<file path="config.mk">
export PLATFORM = ihp-sg13g2
export DESIGN_NAME = muldiv4_bist
export DESIGN_NICKNAME = d
export VERILOG_FILES = /design/src/rtl/muldiv4_bist.sv
export SDC_FILE = /design/constraint.sdc
export NUM_CORES = 1
export LEC_CHECK = 0
export BUFFER_PORTS_ARGS = -buffer_cell sg13g2_buf_2
export CORE_MARGIN = 24
export CORE_UTILIZATION = 58
export DETAILED_ROUTE_END_ITERATION = 8
export PLACE_DENSITY = 0.85
export SYNTH_ARGS = -nofsm -noshare
export SYNTH_HDL_FRONTEND = slang
export SYNTH_SLANG_ARGS = --single-unit
</file>
<file path="constraint.sdc">
create_clock -name clk -period 3.7 [get_ports clk]
set_input_delay 0.37 -clock clk [delete_from_list [all_inputs] [get_ports clk]]
set_output_delay 0.37 -clock clk [all_outputs]
set_load 0.1 [all_outputs]
</file>
<file path="src/rtl/muldiv4_bist.sv">
// Built-in self-test master for the 4-bit multiply/divide core. It sweeps every operand
// pair, computes the golden result with its own bit-serial engine and tallies mismatches.
module muldiv4_bist #(
  parameter int WIDTH       = 4,
  parameter int DUT_LATENCY = 1
) (
  input  logic               clk,
  input  logic               rst_n,
  input  logic               ena,
  input  logic               start,
  input  logic [1:0]         mode,
  output logic [WIDTH-1:0]   dut_a,
  output logic [WIDTH-1:0]   dut_b,
  output logic               dut_op,
  input  logic [2*WIDTH-1:0] dut_res,
  input  logic               dut_dbz,
  output logic               busy,
  output logic               done,
  output logic               pass,
  output logic [7:0]         err_count,
  output logic               fail_valid,
  output logic [WIDTH-1:0]   fail_a,
  output logic [WIDTH-1:0]   fail_b,
  output logic               fail_op
);

  localparam int VW        = 2 * WIDTH;
  localparam int APPLY_LEN = (DUT_LATENCY > WIDTH) ? DUT_LATENCY : WIDTH;
  localparam int SW        = $clog2(APPLY_LEN + 1);
  localparam int IW        = $clog2(WIDTH);

  typedef enum logic [2:0] {IDLE, APPLY, CHECK, NEXT, DONE} state_t;

  state_t           state;
  logic [SW-1:0]    step;
  logic             both_ops;
  logic [VW-1:0]    prod_g;
  logic [WIDTH-1:0] rem_g;
  logic [WIDTH-1:0] quo_g;

  logic [IW-1:0]    b_idx;
  logic [IW-1:0]    a_idx;
  logic [VW-1:0]    prod_next;
  logic [WIDTH:0]   div_trial;
  logic             div_ge;
  logic [WIDTH:0]   div_next;
  logic [WIDTH-1:0] quo_next;
  logic [VW-1:0]    vec;
  logic [VW-1:0]    golden;
  logic             mismatch;

  // One shift-add and one restoring-divide step per APPLY cycle; partials restart at step 0.
  always_comb begin
    b_idx     = step[IW-1:0];
    a_idx     = IW'(WIDTH - 1) - step[IW-1:0];
    prod_next = (step == '0) ? '0 : prod_g;
    if (dut_b[b_idx])
      prod_next = prod_next + ({{WIDTH{1'b0}}, dut_a} << step);
    div_trial = (step == '0) ? {{WIDTH{1'b0}}, dut_a[a_idx]} : {rem_g, dut_a[a_idx]};
    div_ge    = div_trial >= {1'b0, dut_b};
    div_next  = div_ge ? (div_trial - {1'b0, dut_b}) : div_trial;
    quo_next  = (step == '0) ? {{(WIDTH-1){1'b0}}, div_ge} : {quo_g[WIDTH-2:0], div_ge};
    vec       = {dut_a, dut_b};
    golden    = dut_op ? prod_g : {rem_g, quo_g};
    mismatch  = (dut_res != golden) || (!dut_op && (dut_dbz != (dut_b == '0)));
  end

  // A zero divisor never fails the trial subtract, so it yields quotient all-ones and remainder a.
  always_ff @(posedge clk or negedge rst_n) begin
    if (!rst_n) begin
      state      <= IDLE;
      step       <= '0;
      both_ops   <= 1'b0;
      prod_g     <= '0;
      rem_g      <= '0;
      quo_g      <= '0;
      dut_a      <= '0;
      dut_b      <= '0;
      dut_op     <= 1'b0;
      busy       <= 1'b0;
      done       <= 1'b0;
      pass       <= 1'b0;
      err_count  <= '0;
      fail_valid <= 1'b0;
      fail_a     <= '0;
      fail_b     <= '0;
      fail_op    <= 1'b0;
    end else if (ena) begin
      case (state)
        IDLE, DONE: begin
          if (start) begin
            state      <= APPLY;
            step       <= '0;
            both_ops   <= mode[1];
            dut_a      <= '0;
            dut_b      <= '0;
            dut_op     <= (mode != 2'b01);
            busy       <= 1'b1;
            done       <= 1'b0;
            pass       <= 1'b0;
            err_count  <= '0;
            fail_valid <= 1'b0;
            fail_a     <= '0;
            fail_b     <= '0;
            fail_op    <= 1'b0;
          end
        end
        APPLY: begin
          if (step < SW'(WIDTH)) begin
            prod_g <= prod_next;
            rem_g  <= div_next[WIDTH-1:0];
            quo_g  <= quo_next;
          end
          step <= step + SW'(1);
          if (step == SW'(APPLY_LEN - 1))
            state <= CHECK;
        end
        CHECK: begin
          if (mismatch) begin
            if (err_count != 8'hFF)
              err_count <= err_count + 8'd1;
            if (!fail_valid) begin
              fail_valid <= 1'b1;
              fail_a     <= dut_a;
              fail_b     <= dut_b;
              fail_op    <= dut_op;
            end
          end
          state <= NEXT;
        end
        NEXT: begin
          {dut_a, dut_b} <= vec + VW'(1);
          step           <= '0;
          if (vec == {VW{1'b1}}) begin
            if (dut_op && both_ops) begin
              dut_op <= 1'b0;
              state  <= APPLY;
            end else begin
              state <= DONE;
              busy  <= 1'b0;
              done  <= 1'b1;
              pass  <= (err_count == 8'd0);
            end
          end else begin
            state <= APPLY;
          end
        end
        default: state <= IDLE;
      endcase
    end
  end

endmodule

</file>
==> results of run 1 <==
[cell usage after synthesis (all sizes together)]
| master | instances | area (um^2) |
|---|---|---|
| nor2b | 10 | 94.3 |
| nand2b | 9 | 87.1 |
| mux2 | 15 | 276 |
| nand2 | 57 | 421 |
| a21oi | 23 | 214 |
| inv | 25 | 136 |
| o21ai | 70 | 635 |
| nand4 | 12 | 131 |
| a21o | 11 | 142 |
| nand3 | 22 | 200 |
| a221oi | 5 | 72.6 |
| or3 | 2 | 25.4 |
| mux4 | 2 | 76.2 |
| and4 | 2 | 29.0 |
| and2 | 9 | 81.6 |
| nor3 | 13 | 140 |
| xor2 | 5 | 72.6 |
| a22oi | 10 | 108 |
| buf | 41 | 486 |
| nor2 | 36 | 269 |
| nand3b | 2 | 25.4 |
| xnor2 | 16 | 232 |
| nor4 | 8 | 109 |
| dfrbpq | 53 | 2600 |
| or2 | 4 | 36.3 |
| or4 | 2 | 29.0 |
[power by group]
part / internal (W) / switching [W]
Clock: 0.0000923 / 0.000126
Sequential: 0.000891 / 0.0000692
Combinational: 0.000253 / 0.000421
[final cells by class]
cell class,count,area [um^2],area share [%]
clock buffer,9,131,1.84
clock inverter,3,16.3,0.231
inverter,25,136,1.92
multi-input combinational,345,3510,49.5
sequential,53,2600,36.7
timing repair buffer,85,697,9.84
[metrics by stage]
| step | power (W) | hold slack (ps) | setup slack, ps | instances | cell area, um^2 |
|---|---|---|---|---|---|
| after global placement | 0.00161 | 272 | 1810 | 508 | 6930 |
| after detailed placement | 0.00164 | 275 | 1720 | 508 | 6930 |
| after CTS | 0.00185 | 290 | 1700 | 520 | 7080 |
| final | 0.00185 | 287 | 1730 | 520 | 7080 |
| after floorplan | 0.00154 | 262 | 1960 | 464 | 6720 |
| after global routing | 0.00195 | 305 | 1430 | 520 | 7080 |
[worst max-delay path, cell delays in order (launching register included)]
cell	delay (ps)
dfrbpq_1	250
buf_1	180
buf_1	250
mux4_1	330
nor2_2	130
o21ai_1	110
nand4_1	80
nand4_1	250
nand2_1	110
xnor2_1	110
o21ai_1	60
[sequential cells by signal, indices dropped and copies added, names as in the netlist]
name and cells:
fail_valid 1, both_ops 1, fail_op 1, quo_g 4
pass 1, fail_a 4, err_count 8, dut_a 4
done 1, rem_g 4, dut_op 1, prod_g 8
busy 1, step 3, fail_b 4, state 3
dut_b 4
[per-layer routing]
layer	track usage, %	up-vias	wire, um
Metal5	0	-	0
Metal4	0.0189	0	732
Metal3	11.5	147	5840
Metal2	19.3	1611	6620
Metal1	-	1749	-
[cell families after synthesis]
logic type / after synthesis
and+or+nand+nor: 188
buffers and inverters: 66
muxes: 17
DFF: 53
xor gates and xnor gates: 21
AOI/OAI and AO/OA: 119
[placed cells by master (no fill, tap or decap)]
cell type	n
a21oi_1	22
buf_1	41
or4_1	2
nand3b_1	2
a221oi_1	5
nor3_1	10
mux4_1	2
nor3_2	3
nand4_1	12
or3_1	2
a22oi_1	10
or2_1	4
nand2_1	55
a21oi_2	1
nor2b_1	9
mux2_1	13
nand2b_1	8
nand2b_2	1
xor2_1	5
nor2b_2	1
nor2_1	34
nor4_2	2
a21o_2	1
nor4_1	6
inv_1	28
mux2_2	2
buf_2	44
xnor2_1	16
a21o_1	10
nor2_2	2
and2_1	9
and4_1	2
buf_4	9
o21ai_1	70
nand3_1	22
nand2_2	2
dfrbpq_1	53
[path summary, 6_finish.rpt]
path | start | end
max in group asynchronous | rst_n | prod_g[5]$_DFFE_PN0P_
hold / removal | fail_op$_DFFE_PN0P_ | fail_op$_DFFE_PN0P_
setup / recovery | step[0]$_DFFE_PN0P_ | rem_g[0]$_DFFE_PN0P_
min in group asynchronous | rst_n | err_count[3]$_DFFE_PN0P_
hold reg to reg | fail_op$_DFFE_PN0P_ | fail_op$_DFFE_PN0P_
setup reg to reg | step[0]$_DFFE_PN0P_ | rem_g[0]$_DFFE_PN0P_
==> impl_metrics.toml, run 1 <==
[outcome]
status = "finished clean"

[setup_path]
rr_worst_depth = 10
path_class = "flop to flop"
cp.required_ps = 3820
startpoint_type = "flop"
cp.arrival_ps = 2100
endpoint_kind = "flop"
cp_max_fo = 8
r2r_setup_slack_ps = 1730

[clock_tree]
clock_sinks = 53
cts_max_path_buffers = 2
insertion_delay_ps = 240
postCtsSetupRepairBufs = 0
clockRootBuffer = "buf_4"
holdBufCountCts = 0
cts_buffers = 9
cts-resized-gates = 0
cts_tree = "done"
path_clk_slew_ps = 50
htreeDepth = 3

[logic_synthesis]
avgSynthCellArea_um2 = 14.5
muxShareOfSynthArea_pct = 5.24
synth_warnings = 1
syn-cell-area_um2 = 6720
synth_compound_area_share_pct = 17.4
syn_inst = 464
synthSimpleGateAreaFrac_pct = 24.9
synth_cell_types = 39
yosysSeqAreaShare_pct = 38.6
synth_seq_cells = 53
syn-num-nets = 479
synth-xor-area-share_pct = 4.53
synth_comb_area_leader = "simple AND/OR/NAND/NOR gates"

[sta]
maxSlewHeadroom_pct = 84.1
slew_viol_final = 0
max_freq_mhz = 507
setup_tns_ps = 0
clock_skew_ps = 4.25
drv_fanout = 0
worstMarginPinSlew_ps = 400
setup_viol = 0
hold_viol = 0
grt_setup_unrepaired = "false"
fin_crit_ps = 1970
fin_crit_sh_pct = 53.3

[job]
drv_cap = 0

[drt]
ant_nets = 0
drc = 0
drt-total-wl_um = 13200
wl_per_cell_um = 25.4
drt_iter0_drc = 384
vias = 3507
dr.pass1.iters = 5
via_per_inst = 6.74

[min_path]
holdCritPathClass = "flop to flop"
min_path_cells = 2

[die]
taps = 0
ioPinCount = 45
start_util_pct = 61.3
rows = 27
die_w_um = 156
die_h_um = 156
dieArea_um2 = 24200
coreArea_um2 = 11000

[power_and_ir_drop]
power_density_nw_per_um2 = 262
p_leak_nw = 273
vdd_drop_max_uv = 3330

[place]
io_buffers = 44
gp_congestion = 0.506
hpwl_um = 10400

[final_layout]
finalNetCount = 534
post-route-util_pct = 64.5
drive_gt1_share_pct = 13.1
fillCellCount = 588
num_antenna_cells = 0
area_growth_pct = 5.32

[global_routing]
grt_pass1_vias = 3377
grtUsageTotal_pct = 7.49
grt_overflow = 0
grt_first_pass_wirelength_um = 21300
antenna_found_initial = 0
grt_max_degree = 9
Note: power is estimated with default switching activity, not from simulation.
==> inputs of run 2 (changes only) <==
--- a/config.mk
+++ b/config.mk
@@ -7,9 +7,9 @@
 export LEC_CHECK = 0
 export BUFFER_PORTS_ARGS = -buffer_cell sg13g2_buf_2
 export CORE_MARGIN = 24
-export CORE_UTILIZATION = 58
+export CORE_UTILIZATION = 54
 export DETAILED_ROUTE_END_ITERATION = 8
-export PLACE_DENSITY = 0.85
+export PLACE_DENSITY = 0.83
 export SYNTH_ARGS = -nofsm -noshare
 export SYNTH_HDL_FRONTEND = slang
 export SYNTH_SLANG_ARGS = --single-unit
==> constraint.sdc (replaced) <==
create_clock -name clk -period 1.65 [get_ports clk]
set_input_delay 0.165 -clock clk [delete_from_list [all_inputs] [get_ports clk]]
set_output_delay 0.165 -clock clk [all_outputs]
set_load 0.1 [all_outputs]
==> impl_metrics.toml, run 2 (synthesis results as in run 1) <==
[clock_tree]
cts_max_path_buffers = 2
htreeDepth = 3
cts_tree = "done"
clockRootBuffer = "buf_4"
clock_sinks = 53
cts_buffers = 9
insertion_delay_ps = 240
holdBufCountCts = 0
path_clk_slew_ps = 60

[drt]
dr_wl_metal4_um = 764
dr.pass1.iters = 4
wl_per_cell_um = 24.7
drc = 0
vias = 3579
drt-total-wl_um = 13500
ant_nets = 0
route.metal3.wl_um = 5710
via_per_inst = 6.57
top_layer_used = "Metal5"
drt_iter0_drc = 342
wl_metal2_um = 7000

[die]
coreArea_um2 = 11800
rows = 28
dieArea_um2 = 25500
taps = 0
die_w_um = 160
die_h_um = 160
ioPinCount = 45
start_util_pct = 57.1

[sta]
hold_viol = 0
fin_ws_ps = 71.1
setup_viol = 0
slew_viol_final = 0
clock_skew_ps = 8.44
maxSlewHeadroom_pct = 88.3
fin_crit_sh_pct = 95.7
setup_tns_ps = 0
grt_setup_unrepaired = "true"
drv_fanout = 0
fin_crit_ps = 1580
max_freq_mhz = 633
worstMarginPinSlew_ps = 294

[final_layout]
final_common_cell = "o21ai_1"
final_cell_mix = "o21ai_1 (70), buf_1 (59), nand2_1 (54), buf_2 (50), dfrbpq_1 (45)"
num_antenna_cells = 0
area_growth_pct = 9.01
stdcell_count = 545
fin_area_um2 = 7330
finalNetCount = 555
top_regs = "err_count: 8 flops, prod_g: 8 flops"
drive_gt1_share_pct = 16.3

[setup_path]
regToRegEndpoint = "prod_g[5]$_DFFE_PN0P_"
crit_start = "step[0]$_DFFE_PN0P_"
cp.required_ps = 1760
cp.arrival_ps = 1690
rr_worst_depth = 8
startpoint_type = "flop"
regToRegStartpoint = "step[0]$_DFFE_PN0P_"
cp_max_fo = 7
setup.worst_path.end = "prod_g[5]$_DFFE_PN0P_"
r2r_setup_slack_ps = 70
endpoint_kind = "flop"
path_class = "flop to flop"

[power_and_ir_drop]
p_leak_nw = 314
seq_power_share_pct = 50.4
switchingPower_w = 0.00142
p_int_w = 0.00287
switching_share_pct = 33.1
vdd_drop_max_uv = 17200
power_density_nw_per_um2 = 586
clkPwrFrac_pct = 12.0
p_comb_share_pct = 37.6

[place]
io_buffers = 44
dp_slack_ps = 24.0
hpwl_um = 10600
gp_congestion = 0.515
placed_cell_area_um2 = 7030
dp_cells = 518

[global_routing]
grt_overflow = 0
grt_max_degree = 9
grt_pass1_vias = 3488
antenna_found_initial = 0
grt_first_pass_wirelength_um = 21800
grtUsageTotal_pct = 7.16

[min_path]
holdCritPathClass = "primary input to flop"

[outcome]
status = "finished clean"

[job]
drv_cap = 0
run 2: area by class of cell:
cell class / instances / area [um^2]
multi-input combinational: 345 / 3540
clock inverter: 3 / 16.3
fill: 622 / 4460
sequential: 53 / 2610
inverter: 25 / 136
timing repair buffer: 106 / 867
clock buffer: 13 / 160
run 2: worst min path at each step:
stage / startpoint / to / slack, ps / depth (start not counted)
final: mode[1] / both_ops$_DFFE_PN0P_ / 140 / 2
after floorplan: rst_n / both_ops$_DFFE_PN0P_ / 260 / 0
after global placement: fail_a[1]$_DFFE_PN0P_ / fail_a[1]$_DFFE_PN0P_ / 270 / 2
after CTS: mode[1] / both_ops$_DFFE_PN0P_ / 130 / 2
after global routing: mode[1] / both_ops$_DFFE_PN0P_ / 120 / 2
after detailed placement: fail_b[1]$_DFFE_PN0P_ / fail_b[1]$_DFFE_PN0P_ / 280 / 2
run 2: critical path: stages (launching register included):
cell and delay [ps]:
dfrbpq_2 240, buf_2 110, and2_1 120, nand3_1 190, a221oi_1 320, nor3_1 140
o21ai_1 150, a21o_1 140, nand3_1 60
run 2: power by group through the flow:
stage	logic, W	registers, W	clock network, W
floorplan	0.00121	0.00224	0
global placement	0.00148	0.00218	0
detailed placement	0.00153	0.00219	0
CTS	0.00154	0.00216	0.000527
global route	0.00176	0.00219	0.000582
finish	0.00162	0.00216	0.000514
run 2: per-layer routing:
metal | vias to the layer above | global-route usage, %
Metal1 | 1793 | -
Metal3 | 155 | 10.8
Metal4 | 3 | 0.140
Metal2 | 1628 | 18.6
Metal5 | - | 0
run 2: through the flow:
stage	util [%]	total power [W]	hold WS (ps)
detailed placement	59.6	0.00372	277
global route	62.2	0.00453	115
CTS	61.1	0.00424	125
floorplan	-	0.00345	262
global placement	59.6	0.00367	273
finish	62.2	0.00430	136
run 2: repair_timing:
item | in CTS | in global routing
setup buffers | 0 | 11
endpoints found under the setup margin | 0 | 20
gates resized for setup | 0 | 10
==> inputs of run 3 (changes only) <==
--- a/config.mk
+++ b/config.mk
@@ -5,9 +5,10 @@
 export SDC_FILE = /design/constraint.sdc
 export NUM_CORES = 1
 export LEC_CHECK = 0
+export ABC_AREA = 1
 export BUFFER_PORTS_ARGS = -buffer_cell sg13g2_buf_2
 export CORE_MARGIN = 24
-export CORE_UTILIZATION = 54
+export CORE_UTILIZATION = 53
 export DETAILED_ROUTE_END_ITERATION = 8
 export PLACE_DENSITY = 0.83
 export SYNTH_ARGS = -nofsm -noshare
==> impl_metrics.toml, run 3 <==
[global_routing]
grt_overflow = 0
grt_pass1_vias = 2957
grt_first_pass_wirelength_um = 18600
grtUsageTotal_pct = 6.93
antenna_found_initial = 0
grt_max_degree = 9

[place]
dp_slack_ps = 20.8
io_buffers = 44
placed_cell_area_um2 = 6270
hpwl_um = 9580
gp_congestion = 0.539
dp_cells = 484

[die]
die_w_um = 152
start_util_pct = 56.4
ioPinCount = 45
dieArea_um2 = 23100
rows = 26
taps = 0
coreArea_um2 = 10200
die_h_um = 152

[sta]
setup_viol = 0
max_freq_mhz = 638
fin_crit_ps = 1570
fin_crit_sh_pct = 95.0
slew_viol_final = 0
hold_viol = 0
maxSlewHeadroom_pct = 87.7
drv_fanout = 0
worstMarginPinSlew_ps = 309
fin_ws_ps = 83.1
clock_skew_ps = 3.46
setup_tns_ps = 0
grt_setup_unrepaired = "true"

[setup_path]
startpoint_type = "flop"
cp_slowest_stage_delay_ps = 180
crit_path_top_delay_cell = "dfrbpq_1"
crit_buf_inv = 2
cp.arrival_ps = 1690
crit_start = "step[2]$_DFFE_PN0P_"
path_class = "flop to flop"
cp_cell_sequence = "inv_1, nand2_2, buf_4, nand2_1, nor2_2, a21oi_2, o21ai_1, nand2_1, nand2_2, nand2_2, nand2_2, nand2_1, nand3_1, nand2_1, xnor2_1"
endpoint_kind = "flop"
cp.required_ps = 1770
path_delay_family = "simple AND/OR/NAND/NOR gates"
regToRegStartpoint = "step[2]$_DFFE_PN0P_"
cp_max_fo = 6

[logic_synthesis]
synth_seq_cells = 53
avgSynthCellArea_um2 = 13.7
synth_common_cells = "nand2_1 (63), inv_1 (61), o21ai_1 (60)"
yosysSeqAreaShare_pct = 45.2
syn-num-nets = 433
syn-cell-area_um2 = 5740
synth_warnings = 1
synth_top_area_share_pct = 45.2
ys.flop_type = "dfrbpq_1"
syn_inst = 418
synth_area_leaders = "dfrbpq_1 (45%), o21ai_1 (9.5%), nand2_1 (8.0%)"
synth_top_cell_by_area = "dfrbpq_1"
synth_cell_types = 28
synth.most_common_cell = "nand2_1"

[power_and_ir_drop]
p_leak_nw = 252
power_density_nw_per_um2 = 787
vdd_drop_max_uv = 10000

[outcome]
status = "finished clean"

[drt]
vias = 3052
wl_per_cell_um = 22.9
drt-total-wl_um = 11700
wl_metal2_um = 6040
dr.pass1.iters = 4
drt_iter0_drc = 222
route.metal3.wl_um = 5030
ant_nets = 0
dr_wl_metal4_um = 655
via_per_inst = 5.96
drc = 0

[final_layout]
final_cell_mix = "inv_1 (62), nand2_1 (60), o21ai_1 (60), buf_2 (47), dfrbpq_1 (46)"
area_growth_pct = 15.5
num_antenna_cells = 0
drive_gt1_share_pct = 19.5
fin_area_um2 = 6630
finalNetCount = 523
final_common_cell = "inv_1"
top_regs = "err_count: 8 flops, prod_g: 8 flops"
stdcell_count = 512
post-route-util_pct = 65.1

[clock_tree]
htreeDepth = 3
cts_buffers = 9
clockRootBuffer = "buf_4"
insertion_delay_ps = 230
cts_tree = "done"
cts_max_path_buffers = 2
path_clk_slew_ps = 50
clock_sinks = 53
holdBufCountCts = 0

[job]
drv_cap = 0

[min_path]
holdCritPathClass = "primary input to flop"
min_from = "mode[1]"
-- run 3: report_power, final --
| group | internal, W | total, W | switching [W] |
|---|---|---|---|
| registers | 0.00222 | 0.00237 | 0.000148 |
| logic | 0.000743 | 0.00236 | 0.00161 |
| clock network | 0.000227 | 0.000491 | 0.000264 |
-- run 3: cell families (layout without fill, tap and decap cells) --
group	count (synthesis)	in the layout	synth area share, %
AND/OR/NAND/NOR	165	165	23.8
flip-flops	53	53	45.2
AO/OA/AOI/OAI	105	105	17.2
buffers and inverters	74	168	8.40
XOR/XNOR	20	20	5.05
multiplexers	1	1	0.316
-- run 3: tightest hold or removal path: stages --
cell,delay [ps]
buf_2,60
inv_1,40
a21oi_1,60
-- run 3: worst paths after layout --
check                                            to  depth (start not counted)  slack (ps)
min in group asynchronous  err_count[5]$_DFFE_PN0P_                          1         180
min reg2reg                        done$_DFFE_PN0P_                          2         290
max                           prod_g[7]$_DFFE_PN0P_                         15          80
min                            both_ops$_DFFE_PN0P_                          3         120
max reg2reg                   prod_g[7]$_DFFE_PN0P_                         15          80
max in group asynchronous      dut_a[1]$_DFFE_PN0P_                          3         940
-- run 3: area by class of cell --
| class | instances | area, um^2 |
|---|---|---|
| Clock buffer | 12 | 152 |
| Clock inverter | 3 | 16.3 |
| Fill cell | 542 | 3560 |
| Inverter | 65 | 376 |
| Multi-Input combinational cell | 291 | 2720 |
| Sequential cell | 53 | 2610 |
| Timing Repair Buffer | 88 | 762 |
-- run 3: routing by layer --
metal	track usage [%]	vias up	share of wire, %
Metal1	-	1589	-
Metal2	18.1	1354	52
Metal3	10.3	109	43
Metal4	0.213	0	5.6
Metal5	0	-	0
-- run 3: per-stage QoR --
| stage | hold WS (ps) | power, W |
|---|---|---|
| 2_1_floorplan | 262 | 0.00409 |
| 3_3_place_gp | 278 | 0.00451 |
| 3_5_place_dp | 281 | 0.00459 |
| 4_1_cts | 97.6 | 0.00509 |
| 5_1_grt | 94.9 | 0.00553 |
| 6_report | 120 | 0.00522 |
-- run 3: what timing repair did --
item | CTS | global route
setup buffers | 0 | 13
endpoints found under the setup margin | 0 | 28
gates resized for setup | 0 | 18
